$ cat config.mk
export PLATFORM = ihp-sg13g2
export DESIGN_NAME = result_reader_flat
export DESIGN_NICKNAME = d
export VERILOG_FILES = /design/src/rtl/result_reader_pkg.sv /design/src/rtl/result_reader_if.sv /design/src/rtl/result_reader_rd_fifo.sv /design/src/rtl/result_reader.sv /design/src/flat_wrapper.sv
export SDC_FILE = /design/constraint.sdc
export NUM_CORES = 1
export LEC_CHECK = 0
export BUFFER_PORTS_ARGS = -buffer_cell sg13g2_buf_1
export CAP_MARGIN = 20
export CORE_ASPECT_RATIO = 1.4
export CORE_MARGIN = 24
export CORE_UTILIZATION = 52
export CTS_CLUSTER_SIZE = 5
export DETAILED_ROUTE_END_ITERATION = 6
export PLACE_DENSITY = 0.85
export SLEW_MARGIN = 10
export SYNTH_ARGS = -nofsm -noshare
export SYNTH_HDL_FRONTEND = slang
export SYNTH_SLANG_ARGS = --single-unit
$ cat constraint.sdc
create_clock -name clk -period 1.3 [get_ports clk]
set_input_delay 0.26 -clock clk [delete_from_list [all_inputs] [get_ports clk]]
set_output_delay 0.26 -clock clk [all_outputs]
set_load 0.1 [all_outputs]
$ cat src/rtl/result_reader_pkg.sv
// Shared defaults and controller state encoding for the SRAM read-back path.
// The write-back block imports the same address/data defaults.
package result_reader_pkg;

  localparam int unsigned DefAddrW    = 8;
  localparam int unsigned DefDataW    = 9;
  localparam int unsigned DefBaseAddr = 0;
  localparam int unsigned DefNumWords = 16;

  typedef enum logic [2:0] {
    StIdle  = 3'd0,
    StReq   = 3'd1,
    StWait  = 3'd2,
    StHold  = 3'd3,
    StDrain = 3'd4,
    StDone  = 3'd5
  } state_e;

endpackage

$ cat src/rtl/result_reader_if.sv
// SRAM read port plus host stream handshake; master is the reader side.
interface result_reader_if #(
  parameter int unsigned ADDR_W = 8,
  parameter int unsigned DATA_W = 9
) ();
  logic              read_n;
  logic [ADDR_W-1:0] r_addr;
  logic              ry;
  logic [DATA_W-1:0] data_out;
  logic [DATA_W-1:0] out_data;
  logic              out_valid;
  logic              out_ready;

  modport master (
    output read_n, r_addr, out_data, out_valid,
    input  ry, data_out, out_ready
  );

  modport slave (
    input  read_n, r_addr, out_data, out_valid,
    output ry, data_out, out_ready
  );
endinterface

$ cat src/rtl/result_reader_rd_fifo.sv
// First-word-fall-through buffer between the SRAM read port and the host stream.
module rd_fifo #(
  parameter int unsigned DEPTH  = 4,
  parameter int unsigned DATA_W = 9
) (
  input  logic              clk,
  input  logic              rst,
  input  logic              push,
  input  logic [DATA_W-1:0] din,
  input  logic              pop,
  output logic [DATA_W-1:0] dout,
  output logic              empty,
  output logic              full,
  output logic              almost_full
);
  localparam int unsigned AW   = $clog2(DEPTH);
  localparam int unsigned CntW = AW + 1;

  logic [DATA_W-1:0] mem [DEPTH];
  logic [AW-1:0]     wr_ptr_q, rd_ptr_q;
  logic [CntW-1:0]   count_q;
  logic              wr_en, rd_en;

  // A push on a full FIFO is only taken when a pop frees the slot in the same cycle.
  assign wr_en       = push && (!full || pop);
  assign rd_en       = pop && !empty;
  assign empty       = (count_q == '0);
  assign full        = (count_q == CntW'(DEPTH));
  assign almost_full = (count_q >= CntW'(DEPTH - 1));
  assign dout        = mem[rd_ptr_q];

  always_ff @(posedge clk) begin
    if (wr_en) mem[wr_ptr_q] <= din;
  end

  always_ff @(posedge clk or posedge rst) begin
    if (rst) begin
      wr_ptr_q <= '0;
      rd_ptr_q <= '0;
      count_q  <= '0;
    end else begin
      if (wr_en) wr_ptr_q <= wr_ptr_q + 1'b1;
      if (rd_en) rd_ptr_q <= rd_ptr_q + 1'b1;
      case ({wr_en, rd_en})
        2'b10:   count_q <= count_q + 1'b1;
        2'b01:   count_q <= count_q - 1'b1;
        default: count_q <= count_q;
      endcase
    end
  end
endmodule

$ cat src/rtl/result_reader.sv
// Walks a contiguous block of SRAM result addresses after the ALU pass and
// streams the returned words to the host through a small FWFT buffer.
module result_reader
  import result_reader_pkg::*;
#(
  parameter int unsigned ADDR_W     = DefAddrW,
  parameter int unsigned DATA_W     = DefDataW,
  parameter int unsigned BASE_ADDR  = DefBaseAddr,
  parameter int unsigned NUM_WORDS  = DefNumWords,
  parameter int unsigned FIFO_DEPTH = 4,
  parameter int unsigned TIMEOUT    = 15
) (
  input  logic             clk,
  input  logic             rst,
  input  logic             start,
  result_reader_if.master  bus,
  output logic             busy,
  output logic             done,
  output logic             timeout_err
);
  localparam int unsigned CntW  = (NUM_WORDS > 1) ? $clog2(NUM_WORDS) : 1;
  localparam int unsigned WaitW = $clog2(TIMEOUT + 1);

  state_e            state_q, state_d;
  logic [ADDR_W-1:0] addr_q, addr_d;
  logic [CntW-1:0]   word_q, word_d;
  logic [WaitW-1:0]  wait_q, wait_d;
  logic              terr_q, terr_d;

  logic              fifo_push, fifo_pop, fifo_empty, fifo_full, fifo_afull;
  logic [DATA_W-1:0] fifo_dout;

  assign fifo_push = (state_q == StWait) && bus.ry;
  assign fifo_pop  = bus.out_ready && !fifo_empty;

  rd_fifo #(
    .DEPTH  (FIFO_DEPTH),
    .DATA_W (DATA_W)
  ) u_rd_fifo (
    .clk         (clk),
    .rst         (rst),
    .push        (fifo_push),
    .din         (bus.data_out),
    .pop         (fifo_pop),
    .dout        (fifo_dout),
    .empty       (fifo_empty),
    .full        (fifo_full),
    .almost_full (fifo_afull)
  );

  assign bus.read_n    = !((state_q == StReq) || (state_q == StWait));
  assign bus.r_addr    = addr_q;
  assign bus.out_valid = !fifo_empty;
  assign bus.out_data  = fifo_empty ? '0 : fifo_dout;
  assign busy          = (state_q != StIdle);
  assign done          = (state_q == StDone);
  assign timeout_err   = terr_q;

  always_comb begin
    state_d = state_q;
    addr_d  = addr_q;
    word_d  = word_q;
    wait_d  = wait_q;
    terr_d  = terr_q;
    unique case (state_q)
      StIdle: begin
        if (start) begin
          state_d = StReq;
          addr_d  = ADDR_W'(BASE_ADDR);
          word_d  = '0;
          terr_d  = 1'b0;
        end
      end
      StReq: begin
        wait_d  = '0;
        state_d = StWait;
      end
      StWait: begin
        if (bus.ry) begin
          addr_d = addr_q + 1'b1;
          word_d = word_q + 1'b1;
          // Room after this push (a same-cycle pop counts) allows the next request.
          if (word_q == CntW'(NUM_WORDS - 1)) state_d = StDrain;
          else if (!fifo_afull || fifo_pop)   state_d = StReq;
          else                                state_d = StHold;
        end else if (wait_q == WaitW'(TIMEOUT - 1)) begin
          terr_d  = 1'b1;
          state_d = StDrain;
        end else begin
          wait_d = wait_q + 1'b1;
        end
      end
      StHold:  if (!fifo_full) state_d = StReq;
      StDrain: if (fifo_empty) state_d = StDone;
      StDone:  state_d = StIdle;
      default: state_d = StIdle;
    endcase
  end

  always_ff @(posedge clk or posedge rst) begin
    if (rst) begin
      state_q <= StIdle;
      addr_q  <= ADDR_W'(BASE_ADDR);
      word_q  <= '0;
      wait_q  <= '0;
      terr_q  <= 1'b0;
    end else begin
      state_q <= state_d;
      addr_q  <= addr_d;
      word_q  <= word_d;
      wait_q  <= wait_d;
      terr_q  <= terr_d;
    end
  end
endmodule

$ cat src/flat_wrapper.sv
// flat-port wrapper written by rule: the top's interface ports become plain ports
module result_reader_flat import result_reader_pkg::*;
#(
  parameter int unsigned ADDR_W     = DefAddrW,
  parameter int unsigned DATA_W     = DefDataW,
  parameter int unsigned BASE_ADDR  = DefBaseAddr,
  parameter int unsigned NUM_WORDS  = DefNumWords,
  parameter int unsigned FIFO_DEPTH = 4,
  parameter int unsigned TIMEOUT    = 15
)
  (clk, rst, start, busy, done, timeout_err, bus_read_n, bus_r_addr, bus_out_data, bus_out_valid, bus_ry, bus_data_out, bus_out_ready);
  result_reader_if #(.ADDR_W(ADDR_W), .DATA_W(DATA_W)) bus_i ();
  input  logic clk;
  input  logic rst;
  input  logic start;
  output logic busy;
  output logic done;
  output logic timeout_err;
  output wire logic [$bits(bus_i.read_n)-1:0] bus_read_n;
  output wire logic [$bits(bus_i.r_addr)-1:0] bus_r_addr;
  output wire logic [$bits(bus_i.out_data)-1:0] bus_out_data;
  output wire logic [$bits(bus_i.out_valid)-1:0] bus_out_valid;
  input wire logic [$bits(bus_i.ry)-1:0] bus_ry;
  input wire logic [$bits(bus_i.data_out)-1:0] bus_data_out;
  input wire logic [$bits(bus_i.out_ready)-1:0] bus_out_ready;
  assign bus_read_n = bus_i.read_n;
  assign bus_r_addr = bus_i.r_addr;
  assign bus_out_data = bus_i.out_data;
  assign bus_out_valid = bus_i.out_valid;
  assign bus_i.ry = bus_ry;
  assign bus_i.data_out = bus_data_out;
  assign bus_i.out_ready = bus_out_ready;
  result_reader #(.ADDR_W(ADDR_W), .DATA_W(DATA_W), .BASE_ADDR(BASE_ADDR), .NUM_WORDS(NUM_WORDS), .FIFO_DEPTH(FIFO_DEPTH), .TIMEOUT(TIMEOUT)) u_core (.clk(clk), .rst(rst), .start(start), .bus(bus_i), .busy(busy), .done(done), .timeout_err(timeout_err));
endmodule
==> impl_metrics.yaml, run 1 <==
power:
  leakage_nw: 255.8
  p_total_w: 0.008916
  p_int_w: 0.006361
  powerDensity_nw_per_um2: 1251
  switchingPower_w: 0.002554
  ir_worst_vdd_mv: 14.21
  pwr-share-clk: 0.163
  swShare: 0.2865
  comb_power_share: 0.374
  pwr-share-seq: 0.463
finish:
  fin_area_um2: 7127
  multi_input_area_um2: 2350
  nets: 403
  final_util: 0.6924
  regArea_um2: 3099
  drive_gt1_frac: 0.1856
  fill_cells: 450
  diodes: 0
  syn2layout_area_growth_pct: 26.67
sta:
  timing_hold_violations_final: 0
  finalSetupViolCount: 9
  fin_ws_ps: -36.76
  worstMarginPinSlew_ps: 424.2
  drv_fanout: 1
  slew_violations: 0
  skew_ps: 4.438
  max_slew_margin: 0.8308
  period_share: 1.028
  min_period_ps: 1337
  fmax_mhz: 748.1
  rsz0062_at_grt: "yes"
floorplan:
  start_util: 0.5466
  core-area_um2: 10290
  die_area_um2: 23250
  ios: 36
  die_w_um: 135.9
  rows: 31
  die_h_um: 171.1
  n_tap_cell: 0
placed_design:
  port_buffers: 35
  dpl_cell_area_um2: 6461
  dpl_worst_slack_ps: -75.23
  finalWeightedCongestion: 0.4808
  dp_hpwl_um: 7324
global_route:
  grt_overflow: 0
  grt_pass1_vias: 2314
  grt_use_total: 0.06202
  antenna_found_initial: 0
  grt_max_degree: 17
  grt_pass1_wl_um: 15440
worst_setup_path:
  critPathArrivalTime_ps: 1080
  start_kind: "register"
  worstPathRequired_ps: 1040
  crit_chain: "buf_8, mux4_1, nor2b_2, buf_8"
  path_max_fanout: 7
  max_stage_delay_ps: 200
  worst-setup-path-type: "register to output pin"
  cp_common_cell: "buf_8"
  end_kind: "output pin"
  slowest_stage: "dfrbpq_2"
synth:
  yosys_warnings: 1
  synthXorXnorAreaFrac: 0.03096
  syn_inst: 272
  ys_seq_elements: 63
  yosysTopAreaCell: "dfrbpq_1"
  ys_seq_area_frac: 0.5485
  syn_area_um2: 5626
  synth_comb_area_leader: "multiplexers"
  synthMostInstantiatedCell: "dfrbpq_1"
  synthSimpleGateAreaFrac: 0.1441
  synth.distinct_cells: 31
  ys.flop_type: "dfrbpq_1"
  synth-compound-area-share: 0.05384
  synth_mux_area_frac: 0.1803
  netlist_top_cells_count: "dfrbpq_1, mux2_1, nor2_1, nand2_1"
  synth.avg_cell_area_um2: 20.69
  synth_area_leaders: "dfrbpq_1, mux2_1, mux4_1, nor2b_1, nor2_1"
  yosysTopAreaCellShare: 0.5485
clock_tree:
  clock-sinks: 63
  numCtsBuffers: 17
  clk_path_buf_depth: 2
  clock-root-buffer: "buf_4"
  cts_tree: "built"
  clk_pin_slew_ps: 30
  clkLatencyLatePin_ps: 330
  cts_hold_buf: 0
  cts_max_level: 4
routing:
  via_per_inst: 5.884
  routedWlPerCell_um: 25.65
  detail-route-antenna-nets: 0
  drtIter0Drc: 142
  finalWirelength_um: 9952
  vias: 2283
  drc: 0
  first_pass_iters: 4
outcome:
  violations: "max-fanout violations, negative setup slack"
  status: "finished, violations left"
worst_hold_path:
  hp-class: "input pin to register"
job:
  cap_violations: 0
## power by group through the flow
stage	registers (W)	logic (W)	clock network, W
6_report	0.00413	0.00333	0.00145
5_1_grt	0.00420	0.00353	0.00157
4_1_cts	0.00413	0.00327	0.00147
3_5_place_dp	0.00415	0.00300	0
3_3_place_gp	0.00411	0.00294	0
2_1_floorplan	0.00416	0.00221	0
## final timing paths
| path | cells past startpoint | startpoint | endpoint | slack, ps |
|---|---|---|---|---|
| setup / recovery | 4 | u_core.u_rd_fifo.rd_ptr_q[0] | bus_out_data[3] | -40 |
| hold / removal | 2 | bus_data_out[4] | u_core.u_rd_fifo.mem[0][4] | 160 |
| setup reg to reg | 8 | u_core.state_q[1] | u_core.u_rd_fifo.mem[0][1] | 90 |
| hold reg to reg | 2 | u_core.timeout_err | u_core.timeout_err | 290 |
| max in group asynchronous | 4 | rst | u_core.u_rd_fifo.count_q[1] | 670 |
| min in group asynchronous | 2 | rst | u_core.word_q[1] | 240 |
## logic make-up (layout without fill, tap and decap cells)
group,count (synthesis),count (layout)
XOR/XNOR,12,12
buffers and inverters,29,110
other,1,36
flip-flops,63,63
multiplexers,46,46
AND/OR/NAND/NOR,90,90
AO/OA/AOI/OAI,31,31
## flip-flops by register name, summed over array words and instances, names as in the netlist
signal,cells
u_core.bus.r_addr,8
u_core.state_q,3
u_core.timeout_err,1
u_core.u_rd_fifo.count_q,3
u_core.u_rd_fifo.mem,36
u_core.u_rd_fifo.rd_ptr_q,2
u_core.u_rd_fifo.wr_ptr_q,2
u_core.wait_q,4
u_core.word_q,4
## critical path: cells and delay by family (launching register included)
kind	cells	cell delay [ps]
simple gates	1	130
flops	1	200
buf+inv	2	220
mux	1	200
## per-stage QoR
step	instances	hold WS, ps	setup TNS [ps]
after floorplan	307	260.5	0
after global placement	358	272.1	-128.0
after detailed placement	358	279.3	-1610
after CTS	382	148.1	-314.0
after global routing	388	140.8	-763.5
final	388	157.8	-181.3
## cell type report
| class | count | share of cell area |
|---|---|---|
| inverter | 16 | 0.01247 |
| tie | 36 | 0.03666 |
| sequential | 63 | 0.4348 |
| clock buffer | 17 | 0.05499 |
| multi-input combinational | 179 | 0.3297 |
| timing repair buffer | 76 | 0.1306 |
| clock inverter | 1 | 0.0007637 |
## what timing repair did
| action | CTS | global route |
|---|---|---|
| gates resized for setup | 21 | 7 |
| pin swaps | 2 | 2 |
| cloned | 0 | 0 |
| setup buffers | 6 | 6 |
| endpoints found under the setup margin | 35 | 22 |
## cell usage in the layout, fill, tap and decap left out, drive strengths merged, types with 4 or more instances in the layout
master and n:
a21oi 14, buf 93, dfrbpq 63, inv 17
mux2 37, mux4 9, nand2 17, nand3 11
nand4 4, nor2 19, nor2b 16, nor3 6
o21ai 11, tiehi 36, xor2 9
## layer usage
| metal | track usage | vias to the layer above | wire, µm |
|---|---|---|---|
| Metal3 | 0.08599 | 45 | 3910 |
| Metal1 | - | 1206 | - |
| Metal4 | 0.001589 | 0 | 237 |
| Metal2 | 0.1700 | 1032 | 5804 |
| Metal5 | 0 | - | 0 |
(Power assumes the default switching activity.)
==> run 2, diff against run 1 <==
--- a/config.mk
+++ b/config.mk
@@ -13,6 +13,7 @@
 export CTS_CLUSTER_SIZE = 5
 export DETAILED_ROUTE_END_ITERATION = 6
 export PLACE_DENSITY = 0.85
+export REMOVE_ABC_BUFFERS = 1
 export SLEW_MARGIN = 10
 export SYNTH_ARGS = -nofsm -noshare
 export SYNTH_HDL_FRONTEND = slang
==> run 2 against run 1 <==
Compared with the run above:
- the flow still finishes with violations (max-fanout violations, negative setup slack)
- clock skew fell by 0.94 ps
- final cell count fell by 1.8%
- sequential power barely moved
==> impl_metrics.yaml, run 2 (synthesis gave the netlist of run 1 again) <==
routing:
  via_per_inst: 5.808
  drtIter0Drc: 116
  vias: 2213
  detail-route-antenna-nets: 0
  drc: 0
  finalWirelength_um: 9732
  routedWlPerCell_um: 25.54
  first_pass_iters: 4
clock_tree:
  cts_max_level: 4
  cts_tree: "built"
  clock-sinks: 63
  clk_pin_slew_ps: 30
  numCtsBuffers: 17
  clkLatencyLatePin_ps: 330
  clock-root-buffer: "buf_4"
  cts_hold_buf: 0
  clk_path_buf_depth: 2
finish:
  largest_register_ffs: 36
  syn2layout_area_growth_pct: 25.51
  final_cell_mix: "dfrbpq_1, buf_1, mux2_1"
  largest_register: "u_core.u_rd_fifo.mem"
  final_common_cell: "dfrbpq_1"
  diodes: 0
  fill_cells: 467
  nets: 396
  regArea_um2: 3101
  multi_input_area_um2: 2353
  drive_gt1_frac: 0.1864
  final_util: 0.6861
floorplan:
  die_h_um: 171.1
  n_tap_cell: 0
  die_area_um2: 23250
  ios: 36
  die_w_um: 135.9
  start_util: 0.5466
  rows: 31
  core-area_um2: 10290
placed_design:
  port_buffers: 35
  finalWeightedCongestion: 0.4721
  dp_hpwl_um: 7358
power:
  ir_worst_vdd_mv: 8.974
  leakage_nw: 255.2
  powerDensity_nw_per_um2: 1252
global_route:
  grt_use_total: 0.06093
  grt_overflow: 0
  grt_pass1_wl_um: 15390
  antenna_found_initial: 0
  grt_pass1_vias: 2355
  grt_max_degree: 17
sta:
  worstMarginPinSlew_ps: 426.1
  slew_violations: 0
  rsz0062_at_grt: "yes"
  finalSetupViolCount: 7
  period_share: 1.023
  holdWs_ps: 162.2
  drv_fanout: 1
  fin_ws_ps: -29.89
  fmax_mhz: 751.9
  min_period_ps: 1330
  skew_ps: 3.494
  timing_hold_violations_final: 0
  max_slew_margin: 0.8301
worst_setup_path:
  max_stage_delay_ps: 200
  crit_chain: "buf_8, mux4_1, nor2b_2, buf_8"
  end_kind: "output pin"
  critical_path.top_delay_family: "buffers and inverters"
  worstPathRequired_ps: 1040
  cp_common_cell: "buf_8"
  critPathArrivalTime_ps: 1070
  worst-path-buf-inv: 2
  worst-setup-path-type: "register to output pin"
  start_kind: "register"
  slowest_stage: "dfrbpq_2"
  path_max_fanout: 6
outcome:
  status: "finished, violations left"
  violations: "max-fanout violations, negative setup slack"
worst_hold_path:
  hp-class: "input pin to register"
job:
  cap_violations: 0
-- run 2: cell count changes in the layout (fill, tap and decap cells not counted), sizes merged --
cell  change
buf       -7
-- run 2: final cells by class --
type / instances / area share
sequential: 63 / 0.4391
multi-input combinational: 179 / 0.3332
timing repair buffer: 69 / 0.1215
clock buffer: 17 / 0.05550
tie: 36 / 0.03700
inverter: 16 / 0.01285
clock inverter: 1 / 0.0007708
-- run 2: through the flow --
stage | setup WS [ps] | TNS [ps] | instance area [µm²] | std cells | total power (W)
2_1_floorplan | -281.7 | -6194 | 5737 | 294 | 0.006185
3_3_place_gp | 61.47 | 0 | 6443 | 357 | 0.006985
3_5_place_dp | 26.82 | 0 | 6443 | 357 | 0.007084
4_1_cts | -37.22 | -244.1 | 7005 | 377 | 0.008836
5_1_grt | -98.60 | -629.0 | 7062 | 381 | 0.009236
6_report | -29.89 | -93.51 | 7062 | 381 | 0.008840
-- run 2: per-layer routing --
metal | up-vias | routed length [µm] | share of wire | track usage
Metal1 | 1192 | - | - | -
Metal3 | 41 | 3679 | 0.38 | 0.08179
Metal4 | 0 | 252 | 0.026 | 0.001589
Metal2 | 980 | 5800 | 0.60 | 0.1704
Metal5 | - | 0 | 0 | 0
-- run 2: worst paths after layout --
check	start	to	slack, ps	cells past startpoint
setup / recovery	u_core.u_rd_fifo.rd_ptr_q[0]	bus_out_data[5]	-30	4
hold / removal	bus_data_out[7]	u_core.u_rd_fifo.mem[1][7]	160	2
setup reg to reg	u_core.state_q[0]	u_core.u_rd_fifo.mem[1][3]	80	6
hold reg to reg	u_core.state_q[0]	u_core.state_q[2]	280	1
max in group asynchronous	rst	u_core.state_q[0]	820	3
min in group asynchronous	rst	u_core.u_rd_fifo.count_q[1]	390	3
-- run 2: timing repair --
action | CTS | global route
setup endpoints to repair | 13 | 26
setup buffers | 2 | 4
pin swaps | 1 | 2
gates resized for setup | 30 | 10
-- run 2: where the power goes --
| part | switching [W] | internal (W) |
|---|---|---|
| Combinational | 0.00161 | 0.00164 |
| Clock | 0.000512 | 0.000926 |
| Sequential | 0.000387 | 0.00376 |
